File: src/rtl/dac_sc1.sv
// Streaming Intel-HEX loader: parses one ASCII character per enabled clock and
// issues a byte write (AB/DB with active-low WE) for each data byte of a type-00 record.
module dac_sc1 (
  input  logic        CLK,
  input  logic        CLR,
  input  logic        EN,
  input  logic [7:0]  DI,
  output logic [15:0] AB,
  output logic [7:0]  DB,
  output logic        WE,
  output logic        ERR
);

  localparam int unsigned AW = 16;
  localparam int unsigned DW = 8;
  localparam int unsigned NW = 4;

  localparam logic [2:0] S_IDLE = 3'd0;
  localparam logic [2:0] S_LEN  = 3'd1;
  localparam logic [2:0] S_ADDR = 3'd2;
  localparam logic [2:0] S_TYPE = 3'd3;
  localparam logic [2:0] S_DATA = 3'd4;
  localparam logic [2:0] S_CHK  = 3'd5;
  localparam logic [2:0] S_DONE = 3'd6;

  logic [2:0]    state_q, state_d;
  logic [NW-1:0] hi_q, hi_d;
  logic          dig_q, dig_d;
  logic [DW-1:0] bcnt_q, bcnt_d;
  logic [DW-1:0] len_q, len_d;
  logic [AW-1:0] base_q, base_d;
  logic [DW-1:0] type_q, type_d;
  logic [DW-1:0] sum_q, sum_d;
  logic [AW-1:0] ab_q, ab_d;
  logic [DW-1:0] db_q, db_d;
  logic          we_q, we_d;
  logic          err_q, err_d;

  logic          is_hex_c;
  logic [NW-1:0] nib_c;
  logic [DW-1:0] byte_c;
  logic [DW-1:0] sum_c;

  // ASCII hex digit decode (upper and lower case)
  always_comb begin
    is_hex_c = 1'b1;
    nib_c    = '0;
    if (DI >= 8'h30 && DI <= 8'h39)      nib_c = NW'(DI - 8'h30);
    else if (DI >= 8'h41 && DI <= 8'h46) nib_c = NW'(DI - 8'h37);
    else if (DI >= 8'h61 && DI <= 8'h66) nib_c = NW'(DI - 8'h57);
    else                                 is_hex_c = 1'b0;
  end

  assign byte_c = {hi_q, nib_c};
  assign sum_c  = DW'(sum_q + byte_c);

  always_comb begin
    state_d = state_q;
    hi_d    = hi_q;
    dig_d   = dig_q;
    bcnt_d  = bcnt_q;
    len_d   = len_q;
    base_d  = base_q;
    type_d  = type_q;
    sum_d   = sum_q;
    ab_d    = ab_q;
    db_d    = db_q;
    we_d    = 1'b1;
    err_d   = err_q;
    if (EN) begin
      if (state_q == S_IDLE) begin
        if (DI == 8'h3A) begin
          state_d = S_LEN;
          sum_d   = '0;
          dig_d   = 1'b0;
          bcnt_d  = '0;
        end
      end else if (state_q != S_DONE) begin
        if (!is_hex_c) begin
          // a stray character (':' included) abandons the record
          err_d   = 1'b1;
          state_d = S_IDLE;
        end else if (!dig_q) begin
          hi_d  = nib_c;
          dig_d = 1'b1;
        end else begin
          dig_d = 1'b0;
          sum_d = sum_c;
          case (state_q)
            S_LEN: begin
              len_d   = byte_c;
              bcnt_d  = '0;
              state_d = S_ADDR;
            end
            S_ADDR: begin
              if (!bcnt_q[0]) begin
                base_d[15:8] = byte_c;
                bcnt_d       = DW'(1);
              end else begin
                base_d[7:0] = byte_c;
                state_d     = S_TYPE;
              end
            end
            S_TYPE: begin
              type_d  = byte_c;
              bcnt_d  = '0;
              state_d = (len_q == '0) ? S_CHK : S_DATA;
            end
            S_DATA: begin
              // writes go out as bytes arrive, before the checksum is known
              if (type_q == '0) begin
                ab_d = AW'(base_q + AW'(bcnt_q));
                db_d = byte_c;
                we_d = 1'b0;
              end
              bcnt_d = DW'(bcnt_q + DW'(1));
              if (bcnt_d == len_q) state_d = S_CHK;
            end
            S_CHK: begin
              if (sum_c != '0) begin
                err_d   = 1'b1;
                state_d = S_IDLE;
              end else if (type_q == DW'(1)) begin
                state_d = S_DONE;
              end else begin
                state_d = S_IDLE;
              end
            end
            default: state_d = S_IDLE;
          endcase
        end
      end
    end
  end

  always_ff @(posedge CLK or negedge CLR) begin
    if (!CLR) begin
      state_q <= S_IDLE;
      hi_q    <= '0;
      dig_q   <= 1'b0;
      bcnt_q  <= '0;
      len_q   <= '0;
      base_q  <= '0;
      type_q  <= '0;
      sum_q   <= '0;
      ab_q    <= '0;
      db_q    <= '0;
      we_q    <= 1'b1;
      err_q   <= 1'b0;
    end else begin
      state_q <= state_d;
      hi_q    <= hi_d;
      dig_q   <= dig_d;
      bcnt_q  <= bcnt_d;
      len_q   <= len_d;
      base_q  <= base_d;
      type_q  <= type_d;
      sum_q   <= sum_d;
      ab_q    <= ab_d;
      db_q    <= db_d;
      we_q    <= we_d;
      err_q   <= err_d;
    end
  end

  assign AB  = ab_q;
  assign DB  = db_q;
  assign WE  = we_q;
  assign ERR = err_q;

endmodule

File: config.mk
export PLATFORM = asap7
export DESIGN_NAME = dac_sc1
export DESIGN_NICKNAME = d
export VERILOG_FILES = /design/src/rtl/dac_sc1.sv
export SDC_FILE = /design/constraint.sdc
export NUM_CORES = 1
export LEC_CHECK = 0
export BUFFER_PORTS_ARGS = -buffer_cell BUFx2_ASAP7_75t_R
export CAP_MARGIN = 20
export CORE_MARGIN = 2
export CORE_UTILIZATION = 60
export CORNER = BC
export CTS_CLUSTER_SIZE = 25
export DETAILED_ROUTE_END_ITERATION = 8
export GPL_ROUTABILITY_DRIVEN = 0
export PLACE_DENSITY = 0.81
export SYNTH_ARGS = -nofsm -noshare
export SYNTH_HDL_FRONTEND = slang
export SYNTH_SLANG_ARGS = --single-unit
File: constraint.sdc
# times in ps, capacitances in fF
create_clock -name CLK -period 865 [get_ports CLK]
set_clock_uncertainty 10 [all_clocks]
set_input_delay 43.25 -clock CLK [delete_from_list [all_inputs] [get_ports CLK]]
set_output_delay 43.25 -clock CLK [all_outputs]
set_load 1 [all_outputs]
==> results.cfg, run 1 <==
[clock_network]
cts_root_buffer = BUFx4
clk_pin_slew_ps = 20
htreeDepth = 3
cts.sinks = 82
cts_tree = built
cts_buffer_depth = 2
insertion_delay_ps = 49
numCtsBuffers = 9

[floorplanning]
die_h_um = 15.11
rows = 40
num_io_pins = 37
dieArea_um2 = 228.2
die_x_um = 15.11
core-area_um2 = 119.0
initial_core_util_pct = 62.19

[placed_design]
hpwl_um = 1037
dpl-instance-area_um2 = 80.47
numPortBuffers = 36

[critical_path]
cp.depth = 15
path_delay_family = adder cells
slowest_delay_ps = 74
r2r_end = AB[14]
cp_max_fo = 12
r2r-start = bcnt_q[0]
path_class = flip-flop to flip-flop
path_cells = OR2x2 > MAJx2 > MAJx2 > MAJx2 > MAJx2 > MAJx2 > MAJx2 > INVx1 > FAx1 > OR3x1 > OR3x1 > OR3x1 > XOR2x2 > AND2x2 > AO21x1
required_ps = 890
crit_start = bcnt_q[0]
r2r_slack_ps = 425
critical_path_arrival_ps = 465
cp_common_cell = MAJx2
cp-endpoint = AB[14]
cp-start-kind = flip-flop
crit_slowest_cell = DFFASRHQNx1
cp-end-kind = flip-flop
path_buf_inv = 1
reg2reg_depth = 15

[drt]
drc_errors = 0
firstDrtPassIters = 4
wl_per_cell_um = 1.961
vias = 5142
ant_nets = 0
drtIter0Drc = 118
finalWirelength_um = 1410
viasPerCell = 7.152

[sta]
achievable-frequency_mhz = 2272
finalSetupTns_ps = 0
period_share_pct = 50.88
worst_slew_pin_slew_ps = 211.1
rsz0062_at_grt = false
setup_viol = 0
maxSlewViolCount = 0
hold_viol = 0
slew-limit-headroom_pct = 34.03
fin_crit_ps = 440.1

[final_layout]
fin_nets = 648
final_layout_size_suffix_gt1_share_pct = 32.55
stdcell_area_um2 = 82.58
fillers = 633
syn_to_final_growth_pct = 11.61
antennaDiodeCount = 0

[outcome]
status = finished clean

[synth]
synthCells = 528
async_flop_share_pct = 100.0
ys_warn_count = 1
ys_ff_latch = 82
synth-main-ff-cell = DFFASRHQNx1
yosysUniqueCellTypes = 40
netlist_area_um2 = 73.99
yosysSeqAreaShare_pct = 42.01
syn_avg_cell_area_um2 = 0.1401

[min_path]
hp-start = EN
holdCritPathClass = input pin to flip-flop

[job]
cap_violations = 0

[power_and_ir_drop]
vdd_ir_drop_max_uv = 1194
p_per_area_nw_per_um2 = 2546
p_leak_uw = 0.04955

[grt]
grt-ovfl-total = 0
grt_pass1_vias = 4558
grt_max_degree = 69
grt_use_total_pct = 7.502
grt_pass1_wl_um = 2273
[Yosys cell counts, drive strengths merged (11+ instances only)]
library cell | instances | share of area [%]
AND2 | 11 | 1.3
AND3 | 17 | 2.0
AND4 | 12 | 1.7
AO21 | 34 | 4.0
BUF | 27 | 2.9
DFFASRHQN | 82 | 42
INV | 65 | 3.9
MAJ | 13 | 2.3
NAND2 | 58 | 6.9
NOR2 | 14 | 1.7
OA21 | 69 | 9.5
OR2 | 13 | 1.5
OR3 | 19 | 2.2
OR4 | 13 | 1.8
XNOR2 | 25 | 5.4
XOR2 | 12 | 2.6
[per-layer routing]
| layer | share of wire [%] | routed length (µm) | vias to the layer above | GRT usage, % |
|---|---|---|---|---|
| M5 | 1.9 | 27 | 0 | 1.720 |
| M4 | 8.7 | 122 | 38 | 1.819 |
| M3 | 54 | 755 | 279 | 15.79 |
| M7 | 0 | 0 | - | 0 |
| M6 | 0 | 0 | 0 | 0 |
| M1 | - | - | 1898 | - |
| M2 | 36 | 505 | 2927 | 17.00 |
[worst min-delay path by stage]
stage                     slack, ps  cells after the start         to
after CTS                       0.3                      3  bcnt_q[6]
after detailed placement         32                      1   sum_q[7]
after global placement           31                      1   sum_q[7]
final                            12                      4        ERR
after global routing             10                      4        ERR
after floorplan                   7                      0         WE
[area by class of cell]
| type | count | area [µm²] | area share (%) |
|---|---|---|---|
| Clock inverter | 5 | 0.6561 | 0.7945 |
| Timing Repair Buffer | 41 | 3.003 | 3.637 |
| Inverter | 65 | 2.887 | 3.496 |
| Sequential cell | 82 | 31.08 | 37.64 |
| Multi-Input combinational cell | 353 | 37.86 | 45.85 |
| Tap cell | 80 | 2.333 | 2.825 |
| Clock buffer | 11 | 1.166 | 1.412 |
| Tie cell | 82 | 3.587 | 4.343 |
[power breakdown]
| group | internal, µW | total (µW) | switching (µW) |
|---|---|---|---|
| registers | 100 | 101 | 0.564 |
| clock network | 35.5 | 89.1 | 53.6 |
| logic | 6.68 | 20.1 | 13.4 |
[cell usage in the layout (no fill, tap or decap), drive strengths merged, types with 12 or more instances in the layout]
cell type	instances
OR4	13
OR2	13
BUF	52
NOR2	14
DFFASRHQN	82
XOR2	12
OR3	19
AND4	12
AO21	34
TIEHI	82
AND3	17
OA21	69
XNOR2	25
INV	69
MAJ	13
NAND2	58
[what timing repair did]
action / in CTS / in global routing
setup buffers: 0 / 0
hold buffers: 3 / 1
resized for setup: 0 / 0
hold endpoints to repair: 14 / 3
[stage by stage]
stage	std cells	total power (µW)	util, %	hold WS, ps	setup WS, ps
after floorplan	609	118.3	-	7.458	454.6
after global placement	699	123.4	67.63	31.14	439.5
after detailed placement	699	123.6	67.63	31.67	432.7
after CTS	718	210.2	69.35	0.2533	429.0
after global routing	719	216.3	69.41	10.15	417.5
final	719	210.3	69.41	11.74	424.9
[registers in the layout, summed over array words and instances (netlist names)]
name / flops
ERR: 1
WE: 1
base_q: 16
dig_q: 1
bcnt_q: 8
sum_q: 8
DB: 8
AB: 16
state_q: 3
len_q: 8
type_q: 8
hi_q: 4
[worst register-to-register path, delay by kind of cell (launching register included)]
| kind | cells | stage delay, ps |
|---|---|---|
| flip-flops | 1 | 74 |
| AND/OR/NAND/NOR | 5 | 143 |
| AO/OA/AOI/OAI | 1 | 12 |
| XOR/XNOR | 1 | 28 |
| adder cells (fa/ha/maj) | 7 | 151 |
| buffers and inverters | 1 | 9 |
[cell families (layout without fill, tap and decap cells)]
kind of cell | count (synthesis) | in the layout | synth area share (%)
and+or+nand+nor | 166 | 166 | 20.85
AOI/OAI and AO/OA | 134 | 134 | 19.15
buffers and inverters | 92 | 122 | 6.759
DFF | 82 | 82 | 42.01
xor gates and xnor gates | 37 | 37 | 8.039
adders and majority gates | 16 | 16 | 3.133
other | 1 | 82 | 0.05911
(Power assumes the default switching activity.)
==> run 2: changes to the inputs <==
- ABC_AREA: unset -> 1
- CORE_UTILIZATION: 60 -> 55
- PLACE_DENSITY: 0.81 -> 0.78
- clock period: 865 -> 379 ps (I/O delays scaled with it)
==> run 2 against run 1 <==
The run now ends with negative hold slack unresolved. Worst hold slack lost 13 ps. Core utilization shrank 6.4 points. Clock-buffer cell count grew 1. Critical path depth grew 1. Sequential cell count is the same. Sequential power grew to 3.6 times the previous value. Cell count grew 7.1%. Die area grew 9.2%. Critical endpoint is now AB[15]. Largest cell class unchanged.
==> results.cfg, run 2 <==
[placed_design]
hpwl_um = 1010
numPortBuffers = 36
dp.cells = 751

[power_and_ir_drop]
switching_share_pct = 41.06
p_leak_uw = 0.04842
combPwrFrac_pct = 43.4
p_per_area_nw_per_um2 = 12370
p_clk_share_pct = 22.0
seqPwrFrac_pct = 34.6
switching_power_uw = 435.2
vdd_ir_drop_max_uv = 5258
internal_power_uw = 624.7

[critical_path]
r2r-start = bcnt_q[1]
r2r_slack_ps = 29
cp-start-kind = flip-flop
cp-end-kind = flip-flop
cp-endpoint = AB[15]
critical_path_arrival_ps = 376
cp_max_fo = 4
slowest_delay_ps = 51
crit_slowest_cell = DFFASRHQNx1
path_class = flip-flop to flip-flop
required_ps = 405
reg2reg_depth = 16
crit_start = bcnt_q[1]
r2r_end = AB[15]
cp_common_cell = AO21x1
path_cells = INVx1 > OA21x2 > AO21x1 > AO21x1 > OA21x2 > NAND2x1 > AOI22x1 > FAx1 > NOR2x1 > AND2x2 > NAND2x1 > NOR2x1 > AND2x2 > AND3x1 > XNOR2x2 > AO21x1

[final_layout]
final_common_cell = INVx1
antennaDiodeCount = 0
fin_nets = 693
syn_to_final_growth_pct = 12.22
mostFrequentLayoutCells = INVx1 (91), NOR2x1 (88), AO21x1 (84)
fillers = 702
final_layout_size_suffix_gt1_share_pct = 20.91
layout.cells.non_filler = 770

[synth]
yosysSeqAreaShare_pct = 40.69
synth.area.top_cells = DFFASRHQNx1 (41%), NOR2x1 (10%), AO21x1 (9.6%), XOR2x2 (6.3%), INVx1 (5.2%)
synth_top_area_share_pct = 40.69
synth.most_common_cell = INVx1
netlist_area_um2 = 76.39
synthAdderAreaFrac_pct = 0.8017
ys_ff_latch = 82
synth_common_cells = INVx1 (91), NOR2x1 (88), AO21x1 (84)
ys_warn_count = 1
synth-simple-area-share_pct = 24.57
async_flop_share_pct = 100.0
yosys.area.top_type = DFFASRHQNx1
syn_avg_cell_area_um2 = 0.1350
synth_compound_area_share_pct = 18.53
synthCells = 566
synth_comb_area_leader = simple AND/OR/NAND/NOR gates
synth-main-ff-cell = DFFASRHQNx1
synth_xor_area_share_pct = 7.578
yosysUniqueCellTypes = 39

[sta]
maxSlewViolCount = 0
slew-limit-headroom_pct = 32.16
hold_viol = 7
fin_crit_ps = 349.9
whs_ps = -1.002
setup_viol = 0
period_share_pct = 92.31
finalSetupTns_ps = 0
worst_slew_pin_slew_ps = 217.1
rsz0062_at_grt = false
achievable-frequency_mhz = 2858

[clock_network]
cts_root_buffer = BUFx4
cts_resized = 0
htreeDepth = 3
postCtsSetupBuffers = 0
insertion_delay_ps = 49
numCtsBuffers = 9
hold_buffers = 3
cts_buffer_depth = 2
clk_pin_slew_ps = 19
cts.sinks = 82
cts_tree = built

[drt]
viasPerCell = 6.532
ant_nets = 0
firstDrtPassIters = 4
drtIter0Drc = 119
wl_per_cell_um = 1.747
vias = 5030
drc_errors = 0
finalWirelength_um = 1345

[grt]
grt_use_total_pct = 6.686
grt-ovfl-total = 0
grt_pass1_wl_um = 2183
grt_pass1_vias = 4528
grt_max_degree = 60

[floorplanning]
core-area_um2 = 136.0
die_x_um = 15.78
num_io_pins = 37
dieArea_um2 = 249.1
initial_core_util_pct = 56.15
die_h_um = 15.78
rows = 43

[job]
cap_violations = 0

[outcome]
violations = negative hold slack
status = complete, but fails checks

[min_path]
holdCritPathClass = input pin to async pin
## run 2: cell count changes after synthesis, moves of 12 or more
cell     delta
NOR2x1     +74
OA21x2     -59
AO21x1     +50
NAND2x1    -31
INVx1      +28
OR3x1      -19
XNOR2x2    -19
XOR2x2     +18
AOI21x1    +16
MAJx2      -13
OR4x1      -13
OR2x2      -12
## run 2: layer usage
layer / wire, µm / share of wire (%) / GRT usage (%)
M3: 664 / 49 / 13.29
M7: 0 / 0 / 0
M2: 519 / 39 / 15.35
M5: 35 / 2.6 / 2.033
M4: 127 / 9.4 / 2.047
M6: 0 / 0 / 0
## run 2: through the flow
| stage | setup slack, ps | hold slack (ps) | total power (µW) | utilization (%) | instance area, µm² |
|---|---|---|---|---|---|
| 2_1_floorplan | 43.91 | -16.84 | 786.1 | - | 79.93 |
| 3_3_place_gp | 38.30 | 32.03 | 826.4 | 61.42 | 83.56 |
| 3_5_place_dp | 32.13 | 31.95 | 832.1 | 61.42 | 83.56 |
| 4_1_cts | 29.01 | 3.094 | 1062 | 63.01 | 85.72 |
| 5_1_grt | 20.58 | 1.563 | 1094 | 63.01 | 85.72 |
| 6_report | 29.14 | -1.002 | 1060 | 63.01 | 85.72 |
## run 2: worst min-delay path by stage
stage	from	endpoint	slack (ps)	cells after the start
finish	CLR	AB[7]	-1	1
global route	CLR	DB[0]	2	1
CTS	CLR	AB[7]	3	1
detailed placement	sum_q[7]	sum_q[7]	32	1
global placement	sum_q[7]	sum_q[7]	32	1
floorplan	CLR	WE	-17	0
## run 2: kinds of logic (layout without fill, tap and decap cells)
family	after synthesis	count (layout)
AO/OA/AOI/OAI	141	141
XOR/XNOR	36	36
adder cells (fa/ha/maj)	3	3
buffers and inverters	115	152
flip-flops	82	82
other	1	82
AND/OR/NAND/NOR	188	188
## run 2: power by group through the flow
| stage | Sequential, µW | Clock [µW] | Combinational [µW] |
|---|---|---|---|
| 2_1_floorplan | 365 | 0 | 421 |
| 3_3_place_gp | 374 | 0 | 452 |
| 3_5_place_dp | 375 | 0 | 457 |
| 4_1_cts | 367 | 235 | 459 |
| 5_1_grt | 370 | 245 | 479 |
| 6_report | 367 | 233 | 460 |
## run 2: critical path, delay by kind of cell (launching register included)
| family | cells | cell delay (ps) |
|---|---|---|
| buffers and inverters | 1 | 20 |
| flip-flops | 1 | 51 |
| adder cells (fa/ha/maj) | 1 | 27 |
| AO/OA/AOI/OAI | 6 | 94 |
| AND/OR/NAND/NOR | 7 | 111 |
| XOR/XNOR | 1 | 22 |
## run 2: final cells by class
cell class / count / area (µm²) / share of cell area (%)
Multi-Input combinational cell: 368 / 39.32 / 45.88
Timing Repair Buffer: 42 / 3.106 / 3.623
Tie cell: 82 / 3.587 / 4.184
Clock buffer: 12 / 1.560 / 1.820
Clock inverter: 4 / 0.3791 / 0.4423
Tap cell: 86 / 2.508 / 2.926
Sequential cell: 82 / 31.08 / 36.26
Inverter: 94 / 4.170 / 4.865
==> run 3: changes to the inputs <==
- ABC_AREA: 1 -> unset
- SETUP_SLACK_MARGIN: unset -> 15.0
==> run 3 against run 2 <==
The run now ends clean. Sequential power fell by 37%. Design area shrank 2.0%. Register-to-register slack got worse by 17 ps. Via count up 1.4%. Cell count down 3.9%. Global-route usage grew 0.61 points. Worst hold slack gained 2.4 ps. Critical endpoint is now AB[14].
==> results.cfg, run 3 (synthesis gave the netlist of run 1 again) <==
[clock_network]
cts.sinks = 82
numCtsBuffers = 9
htreeDepth = 3
cts_tree = built
cts_root_buffer = BUFx4
clk_pin_slew_ps = 20
insertion_delay_ps = 49
cts_buffer_depth = 2

[drt]
viasPerCell = 6.893
vias = 5101
finalWirelength_um = 1451
firstDrtPassIters = 4
drc_errors = 0
ant_nets = 0
drtIter0Drc = 109
wl_per_cell_um = 1.961

[floorplanning]
num_io_pins = 37
rows = 42
initial_core_util_pct = 56.73
dieArea_um2 = 243.3
die_h_um = 15.60
core-area_um2 = 130.4
die_x_um = 15.60

[grt]
gr-usage-m4_pct = 1.863
grtUsagem2_pct = 15.56
grt-ovfl-total = 0
grt_pass1_vias = 4791
grt_busiest_layer = M3
grt_pass1_wl_um = 2334
grt_max_degree = 63
m3_usage_pct = 16.09
grt_use_total_pct = 7.298

[sta]
worst_slew_pin_slew_ps = 164.7
fin_crit_ps = 367.1
setup_viol = 0
maxSlewViolCount = 0
achievable-frequency_mhz = 2724
period_share_pct = 96.85
setup_ws_ps = 11.92
rsz0062_at_grt = true
hold_viol = 0
slew-limit-headroom_pct = 48.53
finalSetupTns_ps = 0

[critical_path]
cp-end-kind = flip-flop
critical_path_arrival_ps = 392
path_class = flip-flop to flip-flop
cp-start-kind = flip-flop
required_ps = 404
cp_max_fo = 3

[power_and_ir_drop]
vdd_ir_drop_max_uv = 2172
p_leak_uw = 0.05204
p_per_area_nw_per_um2 = 5652

[placed_design]
dp.cells = 715
hpwl_um = 1081
dpl-instance-area_um2 = 81.65
dp_slack_ps = 6.584
numPortBuffers = 36

[final_layout]
final_layout_size_suffix_gt1_share_pct = 34.60
layout.cells.non_filler = 740
antennaDiodeCount = 0
stdcell_area_um2 = 84.04
fin_nets = 666
mostFrequentLayoutCells = DFFASRHQNx1 (82), TIEHIx1 (82), OA21x2 (69)
syn_to_final_growth_pct = 13.58

[min_path]
holdCritPathClass = input pin to async pin

[outcome]
status = finished clean

[job]
cap_violations = 0
[run 3: final cells by class]
| type | count | area [µm²] |
|---|---|---|
| multi-input combinational | 353 | 37.88 |
| sequential | 82 | 31.08 |
| tap | 84 | 2.449 |
| timing repair buffer | 59 | 4.578 |
| tie | 82 | 3.587 |
| fill | 697 | 46.39 |
| clock inverter | 5 | 0.4666 |
| clock buffer | 10 | 1.094 |
| inverter | 65 | 2.901 |
[run 3: layer usage]
metal | share of wire [%] | wire length (µm)
M2 | 36 | 524
M3 | 54 | 782
M4 | 8.3 | 120
M5 | 1.7 | 24
M6 | 0 | 0
M7 | 0 | 0
[run 3: worst max-delay path, cell delays in order (launching register included)]
cell and delay, ps:
DFFASRHQNx1 45, OR2x2 20, MAJx2 19, MAJx2 21, MAJx2 21, MAJx2 21
MAJx2 20, MAJx2 20, INVx2 7, FAx1 16, OR3x2 30, OR3x1 23
OR3x1 28, XOR2x2 26, AND2x2 14, AO21x1 11
[run 3: power breakdown]
part / total (µW) / internal, µW / switching, µW
registers: 230 / 229 / 1.31
logic: 45.9 / 15.2 / 30.6
clock network: 199 / 78.1 / 121
[run 3: what timing repair did]
item	4_1_cts	5_1_grt
resized for setup	1	0
endpoints found under the setup margin	2	2
hold endpoints to repair	21	0
gates cloned	0	0
hold buffers	4	0
pin swaps	6	5
setup buffers	4	2
[run 3: worst paths after layout]
path | startpoint | endpoint | slack [ps] | cells past startpoint
max | base_q[0] | AB[14] | 12 | 15
min | CLR | AB[8] | 1 | 4
max reg2reg | base_q[0] | AB[14] | 12 | 15
min reg2reg | sum_q[7] | sum_q[7] | 32 | 1
max in group asynchronous | CLR | sum_q[2] | 302 | 4
min in group CLK | EN | ERR | 2 | 5
[run 3: through the flow]
stage	power [µW]	hold slack, ps	utilization [%]
3_3_place_gp	281.3	19.96	62.60
4_1_cts	476.8	0.7510	64.30
5_1_grt	489.1	1.046	64.43
6_report	475.0	1.428	64.43
3_5_place_dp	281.9	19.23	62.60
2_1_floorplan	269.9	-16.84	-
